### src/rtl/instr_fetch_unit.sv
// Fetch stage: holds the PC, issues credit-limited word fetches and queues in-order responses for decode.
// Optional feature macro IFU_MISALIGN_TRAP_EN adds id_fault and a HALT state for misaligned redirects.
module instr_fetch_unit #(
    parameter int              XLEN       = 32,
    parameter logic [XLEN-1:0] RESET_PC   = '0,
    parameter int              FIFO_DEPTH = 2
) (
    input  logic            clk,
    input  logic            rst,
    output logic            imem_req_valid,
    input  logic            imem_req_ready,
    output logic [XLEN-1:0] imem_req_addr,
    input  logic            imem_rsp_valid,
    input  logic [31:0]     imem_rsp_data,
    input  logic            redirect_valid,
    input  logic [XLEN-1:0] redirect_pc,
    output logic            id_valid,
    input  logic            id_ready,
    output logic [31:0]     id_instrn,
    output logic [XLEN-1:0] id_pc
`ifdef IFU_MISALIGN_TRAP_EN
    ,
    output logic            id_fault
`endif
);

    localparam int PW = $clog2(FIFO_DEPTH);
    localparam int CW = PW + 1;
    localparam logic [CW:0]     DEPTH_C    = (CW+1)'(FIFO_DEPTH);
    localparam logic [XLEN-1:0] ALIGN_MASK = {{(XLEN-2){1'b1}}, 2'b00};

`ifdef IFU_MISALIGN_TRAP_EN
    typedef enum logic [1:0] {S_IDLE = 2'd0, S_RUN = 2'd1, S_HALT = 2'd2} state_t;
`else
    typedef enum logic {S_IDLE = 1'b0, S_RUN = 1'b1} state_t;
`endif

    state_t          r_state;
    state_t          w_state_next;
    logic [XLEN-1:0] r_pc;
    logic [CW-1:0]   r_count;
    logic [CW-1:0]   r_outstanding;
    logic [CW-1:0]   r_drop;
    logic [PW-1:0]   r_wptr;
    logic [PW-1:0]   r_rptr;
    logic [PW-1:0]   r_ifq_wptr;
    logic [PW-1:0]   r_ifq_rptr;

    logic [XLEN-1:0] r_fifo_pc    [FIFO_DEPTH];
    logic [31:0]     r_fifo_instr [FIFO_DEPTH];
    logic [XLEN-1:0] r_ifq        [FIFO_DEPTH];

    logic [CW:0]     w_credit_used;
    logic            w_req_fire;
    logic            w_rsp_fire;
    logic            w_rsp_keep;
    logic            w_pop;
    logic            w_fault_push;
    logic [CW-1:0]   w_out_next;

`ifdef IFU_MISALIGN_TRAP_EN
    logic            w_misalign;
    logic            r_fifo_fault [FIFO_DEPTH];
    assign w_misalign   = redirect_valid & (redirect_pc[1:0] != 2'b00);
    assign w_fault_push = w_misalign;
`else
    assign w_fault_push = 1'b0;
`endif

    always_ff @(posedge clk or posedge rst) begin
        if (rst) begin
            r_state <= S_IDLE;
        end else begin
            r_state <= w_state_next;
        end
    end

    always_comb begin
        w_state_next = r_state;
        case (r_state)
            S_IDLE:  w_state_next = S_RUN;
            default: w_state_next = r_state;
        endcase
`ifdef IFU_MISALIGN_TRAP_EN
        if (redirect_valid) begin
            w_state_next = w_misalign ? S_HALT : S_RUN;
        end
`endif
    end

    // Credits cover both buffered entries and fetches still in flight, so a response can always be pushed.
    assign w_credit_used  = {1'b0, r_count} + {1'b0, r_outstanding};
    assign imem_req_valid = (r_state == S_RUN) & ~redirect_valid & (w_credit_used < DEPTH_C);
    assign imem_req_addr  = r_pc;

    assign w_req_fire = imem_req_valid & imem_req_ready;
    assign w_rsp_fire = imem_rsp_valid & (r_outstanding != '0);
    assign w_rsp_keep = w_rsp_fire & (r_drop == '0) & ~redirect_valid;
    assign w_pop      = id_valid & id_ready & ~redirect_valid;
    assign w_out_next = r_outstanding + CW'(w_req_fire) - CW'(w_rsp_fire);

    always_ff @(posedge clk or posedge rst) begin
        if (rst) begin
            r_pc          <= RESET_PC;
            r_count       <= '0;
            r_outstanding <= '0;
            r_drop        <= '0;
            r_wptr        <= '0;
            r_rptr        <= '0;
            r_ifq_wptr    <= '0;
            r_ifq_rptr    <= '0;
        end else begin
            r_outstanding <= w_out_next;
            if (w_req_fire) begin
                r_ifq_wptr <= r_ifq_wptr + PW'(1);
            end
            if (w_rsp_fire) begin
                r_ifq_rptr <= r_ifq_rptr + PW'(1);
            end
            if (redirect_valid) begin
                // Everything still in flight after this edge belongs to the old path.
                r_pc   <= redirect_pc & ALIGN_MASK;
                r_drop <= r_outstanding - CW'(w_rsp_fire);
                r_rptr <= '0;
                if (w_fault_push) begin
                    r_count <= CW'(1);
                    r_wptr  <= PW'(1);
                end else begin
                    r_count <= '0;
                    r_wptr  <= '0;
                end
            end else begin
                if (w_req_fire) begin
                    r_pc <= r_pc + XLEN'(4);
                end
                if (w_rsp_fire && (r_drop != '0)) begin
                    r_drop <= r_drop - CW'(1);
                end
                if (w_rsp_keep) begin
                    r_wptr <= r_wptr + PW'(1);
                end
                if (w_pop) begin
                    r_rptr <= r_rptr + PW'(1);
                end
                r_count <= r_count + CW'(w_rsp_keep) - CW'(w_pop);
            end
        end
    end

    always_ff @(posedge clk) begin
        if (w_fault_push) begin
            r_fifo_pc[0]    <= redirect_pc;
            r_fifo_instr[0] <= 32'h0000_0013;
        end else if (w_rsp_keep) begin
            r_fifo_pc[r_wptr]    <= r_ifq[r_ifq_rptr];
            r_fifo_instr[r_wptr] <= imem_rsp_data;
        end
        if (w_req_fire) begin
            r_ifq[r_ifq_wptr] <= r_pc;
        end
    end

`ifdef IFU_MISALIGN_TRAP_EN
    always_ff @(posedge clk) begin
        if (w_fault_push) begin
            r_fifo_fault[0] <= 1'b1;
        end else if (w_rsp_keep) begin
            r_fifo_fault[r_wptr] <= 1'b0;
        end
    end
    assign id_fault = id_valid & r_fifo_fault[r_rptr];
`endif

    assign id_valid  = (r_count != '0);
    assign id_instrn = id_valid ? r_fifo_instr[r_rptr] : 32'h0;
    assign id_pc     = id_valid ? r_fifo_pc[r_rptr] : '0;

endmodule

### config.mk
export PLATFORM = ihp-sg13g2
export DESIGN_NAME = instr_fetch_unit
export DESIGN_NICKNAME = d
export VERILOG_FILES = /design/src/rtl/instr_fetch_unit.sv
export SDC_FILE = /design/constraint.sdc
export NUM_CORES = 1
export LEC_CHECK = 0
export BUFFER_PORTS_ARGS = -buffer_cell sg13g2_buf_2
export CORE_ASPECT_RATIO = 1.25
export CORE_MARGIN = 25
export CORE_UTILIZATION = 57
export DETAILED_ROUTE_END_ITERATION = 7
export GPL_TIMING_DRIVEN = 0
export PLACE_DENSITY_LB_ADDON = 0.12
export REMOVE_ABC_BUFFERS = 1
export SETUP_SLACK_MARGIN = 0.5
export SLEW_MARGIN = 20
export SYNTH_ARGS = -nofsm -noshare
export SYNTH_HDL_FRONTEND = slang
export SYNTH_SLANG_ARGS = --single-unit
### constraint.sdc
create_clock -name clk -period 1.35 [get_ports clk]
set_input_delay 0.135 -clock clk [delete_from_list [all_inputs] [get_ports clk]]
set_output_delay 0.135 -clock clk [all_outputs]
set_load 0.01 [all_outputs]
==> results of run 1 <==
## report_power, final
part | internal [W] | switching, W
Combinational | 0.00325 | 0.00280
Sequential | 0.0125 | 0.00111
Clock | 0.00404 | 0.00215
## area by class of cell
class                   count  area, µm²
flip-flops and latches    225      11100
multi-input cells         710       8240
repair buffers            428       8010
fillers                   789       3090
clock buffers              42       1710
tie cells                 189       1370
inverters                  19        105
clock inverters             1       5.44
## per-layer routing
metal,up-vias,global-route usage [%],share of wire (%)
Metal4,10,0.355,9.3
Metal1,4704,-,-
Metal5,-,0,0.14
Metal2,4790,26.6,52
Metal3,665,15.6,39
## synthesized netlist by cell type
cell type | count | area share, %
sg13g2_a221oi_1 | 2 | 0.15
sg13g2_nand2_1 | 127 | 4.7
sg13g2_xnor2_1 | 12 | 0.89
sg13g2_and4_1 | 3 | 0.22
sg13g2_a21o_1 | 1 | 0.065
sg13g2_nand2b_1 | 77 | 3.6
sg13g2_buf_1 | 53 | 2.0
sg13g2_a21oi_2 | 1 | 0.075
sg13g2_nor3_2 | 1 | 0.084
sg13g2_tiehi | 1 | 0.037
sg13g2_buf_2 | 30 | 1.4
sg13g2_nor4_2 | 3 | 0.34
sg13g2_nor4_1 | 6 | 0.34
sg13g2_o21ai_1 | 67 | 3.1
sg13g2_nor2_2 | 3 | 0.17
sg13g2_xor2_1 | 6 | 0.45
sg13g2_inv_1 | 19 | 0.53
sg13g2_or2_1 | 5 | 0.23
sg13g2_nor3_1 | 9 | 0.42
sg13g2_a21oi_1 | 133 | 6.2
sg13g2_buf_8 | 3 | 0.36
sg13g2_or4_1 | 4 | 0.30
sg13g2_and3_1 | 1 | 0.065
sg13g2_and2_1 | 4 | 0.19
sg13g2_tielo | 1 | 0.037
sg13g2_nor2b_1 | 36 | 1.7
sg13g2_nor2_1 | 49 | 1.8
sg13g2_nand3b_1 | 5 | 0.33
sg13g2_nand3_1 | 12 | 0.56
sg13g2_or3_1 | 2 | 0.13
sg13g2_a22oi_1 | 17 | 0.95
sg13g2_buf_4 | 10 | 0.75
sg13g2_nand4_1 | 9 | 0.50
sg13g2_mux2_1 | 115 | 11
sg13g2_dfrbpq_1 | 225 | 57
## state kept, by name, summed over array words and instances, names as in the netlist
signal / count
r_rptr: 1
r_wptr: 1
r_state: 1
r_drop: 2
r_fifo_instr: 64
r_ifq_wptr: 1
r_ifq: 60
r_outstanding: 2
r_ifq_rptr: 1
r_fifo_pc: 60
r_count: 2
imem_req_addr: 30
## worst max path at each step
stage	slack (ns)	end	depth (start not counted)
3_3_place_gp	-3.27	r_ifq[1][8]	4
6_report	-0.17	imem_req_addr[12]	9
2_1_floorplan	-1.38	r_ifq[1][10]	4
5_1_grt	-0.23	imem_req_addr[23]	8
3_5_place_dp	-1.31	r_ifq[0][19]	12
4_1_cts	-0.01	imem_req_addr[16]	6
## metrics by stage
step / power (W) / worst slack [ns] / std cells / util (%)
2_1_floorplan: 0.0158 / -1.38 / 1143 / -
3_3_place_gp: 0.0170 / -3.27 / 1304 / 63.7
3_5_place_dp: 0.0172 / -1.31 / 1419 / 66.2
4_1_cts: 0.0243 / -0.0107 / 1538 / 81.5
5_1_grt: 0.0266 / -0.232 / 1614 / 90.8
6_report: 0.0258 / -0.174 / 1614 / 90.8
## kinds of logic after synthesis
kind of cell / count (synthesis) / share of synthesized area (%)
DFF: 225 / 56.6
xor gates and xnor gates: 18 / 1.34
buffers and inverters: 115 / 5.01
AOI/OAI and AO/OA: 221 / 10.6
muxes: 115 / 10.7
other: 2 / 0.0745
and+or+nand+nor: 356 / 15.7
## worst register-to-register path, delay by kind of cell (launching register included)
kind / cells / stage delay [ns]
AOI/OAI and AO/OA: 1 / 0.10
buffers and inverters: 4 / 0.34
and+or+nand+nor: 3 / 0.60
xor gates and xnor gates: 1 / 0.15
DFF: 1 / 0.20
## what timing repair did
item,in CTS,in global routing
hold buffers,7,0
setup endpoints to repair,295,309
gates resized for setup,377,282
endpoints found under the hold margin,7,0
pin swaps,51,84
setup buffers,69,76
==> results.md, run 1 <==
* Total inserted antenna cells at 0
* Number of max-fanout violations in the final report at 0
* Least setup slack across all paths after layout at -0.174 ns
* Number of CTS-inserted buffers at 38
* Count of endpoints failing hold in the final timing report at 0
* Violated checks: negative setup slack
* IR Drop Worst-Case VDD at 15.3 mV
* Largest delay share family, worst path: simple AND/OR/NAND/NOR gates
* Starting utilization of the core area at 57.9%
* Most common cell after layout, fill and taps aside: sg13g2_dfrbpq_1
* Critical path startpoint: imem_req_addr[4]
* Series of cell instances along the critical path: nand4_1 -> buf_1 -> buf_1 -> buf_1 -> buf_2 -> nor3_2 -> nand4_1 -> xor2_1 -> o21ai_1
* Worst min path class: in2reg
* I/O Pins at 168
* Count of port buffers added during placement at 161
* Nature of the critical path startpoint: flop
* Share of final-layout standard cells stronger than drive strength 1 at 35.1%
* Register clock-pin slew on the reported worst setup and hold paths at 0.03 ns
* Number of antenna violations at the first check in global routing at 0
* Cell mode on critical path: sg13g2_buf_1
* Number of vias per cell at 6.30
* Post-route standard cell area excluding fillers at 30500 µm²
* Hold slack final at 0.0274 ns
* Setup repair after global routing missed its margin: true
* Synthesis-stage register bit count at 225
* Commonest non-fill, non-tap cells in the layout: sg13g2_dfrbpq_1, sg13g2_tiehi, sg13g2_buf_2, sg13g2_buf_16, sg13g2_mux2_1
* Number of standard cells after synthesis at 1052
* Placement Rows at 54
* Number of design rule violations left after detail routing at 0
* Max stage delay cell, worst path: sg13g2_nand4_1
* Startpoint of the lowest-slack hold path: redirect_pc[7]
* WL final at 57200 µm
* Drt first-iter violations at 788
* Area grow syn2layout at 56.7%
* Final global-route overflow total at 0
* Synthesis warning total at 1
* Critical path fanouts, max at 3
* Vertical extent of the die at 257 µm
* Worst-case headroom to the max-slew limit at 86.5%
* Vias in the first global route at 9016
* Placed inst area at 22300 µm²
* Netlist cell types at 35
* Vias post-DR at 10200
* Number of tapcells at 0
* Peak Freq at 0.656 GHz
* Cell depth of the worst flop-to-flop path at 9
* Pleak at 589 nW
* Largest net degree at the start of global routing at 9
* Gp weighted congestion at 0.532
* Width of the die at 215 µm
* Sum Neg Setup Slack at -3.25 ns
* Final setup violation count at 77
* Clock tree from TritonCTS: built
* Count of final max-slew check failures at 0
* Clock Path Buffers at 3
* Hold Crit Endpoint: imem_req_addr[7]
* Wire length of the first global-routing pass at 65500 µm
* CP Capture Type: flop
* TritonRoute pass-1 iters at 5
* Mean Syn Cell Area at 18.5 µm²
* Maximum single-stage delay on the critical path at 0.23 ns
* Number of levels the H-tree was split into at 3
* Reg-to-Reg Start: imem_req_addr[4]
* Final antenna-violating net count at 0
* Metal2 layer wirelength in the final routing at 29500 µm
* Detailed-placement wirelength estimate at 30500 µm
* Cell Area, Synth at 19500 µm²
* Total die area at 55300 µm²
* Hold-critical path depth at 3
* Post-detailed-route wirelength per cell at 35.4 µm
* End of the worst register-to-register path: imem_req_addr[12]
* Total routing resource utilization after global routing at 10.4%
* Fraction of the yosys area taken by sequential cells at 56.6%
* Final worst clock skew at 0.0163 ns
* CTS sink count at 225
* Tightest Pin Transition at 0.339 ns
* Later-pin clock latency in the skew report at 0.30 ns
* Post-layout net count at 1681
* Final min period at 1.52 ns
* Metal4 Routed Length at 5340 µm
* Number of maximum-capacitance constraint violations at 0
* Pwr Density at 847 nW/µm²
* CTS Root Cell: sg13g2_buf_8
* Metal3 Routed Length at 22300 µm
* Outcome: finished with violations
* Kind of critical path: reg2reg
* Slack of the worst reg-to-reg path at -0.17 ns
* Post-route fraction of the period consumed by the critical path at 113%
* Arrival time at the worst endpoint at 1.68 ns
* Core Area at 33600 µm²
* Buf/Inv on CP at 4
* Worst EP required at 1.51 ns
Power figures use the tool's default switching activity.
==> run 2: changes to the inputs <==
--- a/config.mk
+++ b/config.mk
@@ -12,7 +12,6 @@
 export DETAILED_ROUTE_END_ITERATION = 7
 export GPL_TIMING_DRIVEN = 0
 export PLACE_DENSITY_LB_ADDON = 0.12
-export REMOVE_ABC_BUFFERS = 1
 export SETUP_SLACK_MARGIN = 0.5
 export SLEW_MARGIN = 20
 export SYNTH_ARGS = -nofsm -noshare
==> results.md, run 2 (synthesis results as in run 1) <==
* Metal3 track utilization from global routing at 17.1% (+1.4 points)
* Count of port buffers added during placement at 160 (-0.62%)
* Worst min path class: in2reg
* Placement Rows at 54 (unchanged)
* Number of vias per cell at 7.16 (+14%)
* Series of cell instances along the critical path: buf_8 -> nand4_1 -> or4_1 -> buf_8 -> buf_16 -> buf_1 -> nor4_2 -> nand3b_1 -> nand3_1
* Cell mode on critical path: sg13g2_buf_8
* Final min period at 1.64 ns (+0.119 ns)
* Total inserted antenna cells at 0 (unchanged)
* Metal2 demand-to-capacity share in global routing at 34.8% (+8.2 points)
* CTS sink count at 225 (unchanged)
* Cell depth of the worst flop-to-flop path at 9 (unchanged)
* Critical path fanouts, max at 7 (+4)
* Core Area at 33600 µm² (unchanged)
* Number of maximum-capacitance constraint violations at 0 (unchanged)
* Wire length of the first global-routing pass at 78600 µm (+20%)
* PnR Total Power at 0.0272 W (+5.2%)
* Count of endpoints failing hold in the final timing report at 0 (unchanged)
* Placed inst area at 23800 µm² (+7.1%)
* Maximum single-stage delay on the critical path at 0.26 ns (+0.03 ns)
* Tightest Pin Transition at 0.331 ns (-0.00816 ns)
* Clock Path Buffers at 3 (unchanged)
* Register containing the most flip-flops in the final layout: r_fifo_instr
* Vias post-DR at 11700 (+15%)
* Most common cell after layout, fill and taps aside: sg13g2_dfrbpq_1
* Flip-flop count of the largest register, all copies and words added at 64 (unchanged)
* Hold-critical path depth at 2 (-1)
* Count of final max-slew check failures at 0 (unchanged)
* Total routing resource utilization after global routing at 12.7% (+2.4 points)
* Area grow syn2layout at 63.8%
* Pleak at 573 nW (-2.8%)
* Later-pin clock latency in the skew report at 0.30 ns (about the same)
* Detailed-placement wirelength estimate at 33600 µm (+10%)
* Post-layout net count at 1701 (+1.2%)
* Number of CTS-inserted buffers at 38 (unchanged)
* Least setup slack across all paths after layout at -0.293 ns (-0.119 ns)
* Clock network fraction of design power at 23.2% (-0.7 points)
* Final setup violation count at 85 (+10%)
* Peak Freq at 0.609 GHz (-7.2%)
* Buf/Inv on CP at 4 (unchanged)
* Final global-route overflow total at 0 (unchanged)
* Violated checks: negative setup slack
* WL final at 72600 µm (+27%)
* Number of levels the H-tree was split into at 3 (unchanged)
* Drt first-iter violations at 1541 (+96%)
* Internal at 0.0201 W (+1.6%)
* End of the worst register-to-register path: imem_req_addr[28]
* Startpoint of the lowest-slack hold path: imem_rsp_data[7]
* Number of antenna violations at the first check in global routing at 0 (unchanged)
* Vias in the first global route at 9736 (+8.0%)
* Kind of critical path: reg2reg
* Total die area at 55300 µm² (unchanged)
* Slack of the worst reg-to-reg path at -0.29 ns (-0.12 ns)
* Hold Crit Endpoint: r_fifo_instr[0][7]
* Max stage delay cell, worst path: sg13g2_or4_1
* Filler cell count at 534 (-32%)
* Clock tree from TritonCTS: built
* Global-route layer with the greatest usage: Metal2
* Post-detailed-route wirelength per cell at 44.4 µm (+25%)
* Number of tapcells at 0 (unchanged)
* Width of the die at 215 µm (unchanged)
* Setup repair after global routing missed its margin: true
* Cell Count Post-Placement at 1473 (+3.8%)
* Number of max-fanout violations in the final report at 0 (unchanged)
* IR Drop Worst-Case VDD at 23.9 mV (+57%)
* Largest net degree at the start of global routing at 9 (unchanged)
* Pwr Density at 852 nW/µm² (+0.68%)
* Reg-to-Reg Start: imem_req_addr[6]
* Filler-free cell count of the finished design at 1634 (+1.2%)
* Sum Neg Setup Slack at -5.96 ns (-2.71 ns)
* Switching share of total power at 26.1% (+2.6 points)
* Post-route fraction of the period consumed by the critical path at 122% (+8.8 points)
* Final antenna-violating net count at 0 (unchanged)
* TritonRoute pass-1 iters at 5 (unchanged)
* Largest delay share family, worst path: simple AND/OR/NAND/NOR gates
* Utilization after layout at 94.9% (+4.1 points)
* Worst-case headroom to the max-slew limit at 86.8% (+0.33 points)
* Net Sw Power at 0.00709 W (+17%)
* Register clock-pin slew on the reported worst setup and hold paths at 0.03 ns (about the same)
* Number of design rule violations left after detail routing at 0 (unchanged)
* Final worst clock skew at 0.00889 ns (-0.00739 ns)
* Biggest registers after layout: r_fifo_instr x64, r_fifo_pc x60, r_ifq x60
* Arrival time at the worst endpoint at 1.78 ns (+0.10 ns)
* CP Capture Type: flop
* Post-route standard cell area excluding fillers at 31900 µm² (+4.5%)
* Starting utilization of the core area at 57.9% (unchanged)
* I/O Pins at 168 (unchanged)
* Outcome: finished with violations
* GR Layer Usage Metal4 at 0.955% (+0.60 points)
* Vertical extent of the die at 257 µm (unchanged)
* Nature of the critical path startpoint: flop
* Share of total power in sequential cells at 50.9% (-1.8 points)
* Worst EP required at 1.48 ns (-0.03 ns)
* Commonest non-fill, non-tap cells in the layout: sg13g2_dfrbpq_1, sg13g2_tiehi, sg13g2_buf_2, sg13g2_buf_16, sg13g2_mux2_1
* Gp weighted congestion at 0.521 (-2.2%)
* Combinational cell fraction of total power at 26.0% (+2.6 points)
* Share of final-layout standard cells stronger than drive strength 1 at 40.0% (+5.0 points)
* CTS Root Cell: sg13g2_buf_8
run 2: cell count changes in the layout (fill, tap and decap cells not counted), sizes merged:
| cell | change |
|---|---|
| buf | +17 |
| dlygate4sd3 | +3 |
run 2: worst max-delay path by stage:
| stage | startpoint | slack [ns] | depth (start not counted) | to |
|---|---|---|---|---|
| 2_1_floorplan | imem_req_addr[6] | 0.12 | 8 | imem_req_addr[25] |
| 3_3_place_gp | imem_req_addr[4] | -0.05 | 7 | imem_req_addr[28] |
| 3_5_place_dp | r_outstanding[0] | -0.71 | 11 | r_fifo_instr[1][25] |
| 4_1_cts | imem_req_addr[6] | -0.08 | 9 | imem_req_addr[28] |
| 5_1_grt | imem_req_addr[10] | -0.31 | 9 | imem_req_addr[28] |
| 6_report | imem_req_addr[6] | -0.29 | 9 | imem_req_addr[28] |
run 2: worst reg2reg max path, stage by stage (launching register included):
cell and delay, ns:
sg13g2_dfrbpq_2 0.19, sg13g2_buf_8 0.07, sg13g2_nand4_1 0.16, sg13g2_or4_1 0.26, sg13g2_buf_8 0.12, sg13g2_buf_16 0.08, sg13g2_buf_1 0.08, sg13g2_nor4_2 0.19
sg13g2_nand3b_1 0.16, sg13g2_nand3_1 0.17
run 2: area by class of cell:
class	instances	area (µm²)	area share [%]
buffer	96	2550	7.99
clock buffer	42	1710	5.36
clock inverter	1	5.44	0.0171
inverter	19	111	0.347
multi-input combinational	710	8480	26.6
sequential	225	11100	34.7
tie	189	1370	4.30
timing repair buffer	352	6610	20.7
run 2: routing by layer:
metal	up-vias	wire length, µm
Metal4	27	10200
Metal3	1121	25700
Metal1	4732	-
Metal2	5827	36500
Metal5	-	146
run 2: stage by stage:
stage | hold slack, ns | worst slack, ns
after floorplan | 0.234 | 0.121
after global placement | 0.269 | -0.0510
after detailed placement | 0.274 | -0.713
after CTS | 0.00675 | -0.0754
after global routing | 0.0206 | -0.312
final | 0.0517 | -0.293
run 2: timing repair:
item / in CTS / in global routing
endpoints found under the setup margin: 300 / 312
hold buffers: 9 / 1
pin swaps: 66 / 44
resized for setup: 410 / 188
setup buffers: 63 / 45
endpoints found under the hold margin: 10 / 1
run 2: power groups by stage:
stage | logic [W] | clock network, W | registers (W)
after CTS | 0.00557 | 0.00605 | 0.0134
after global placement | 0.00396 | 0 | 0.0133
after floorplan | 0.00299 | 0 | 0.0132
after detailed placement | 0.00424 | 0 | 0.0134
final | 0.00706 | 0.00629 | 0.0138
after global routing | 0.00740 | 0.00645 | 0.0139
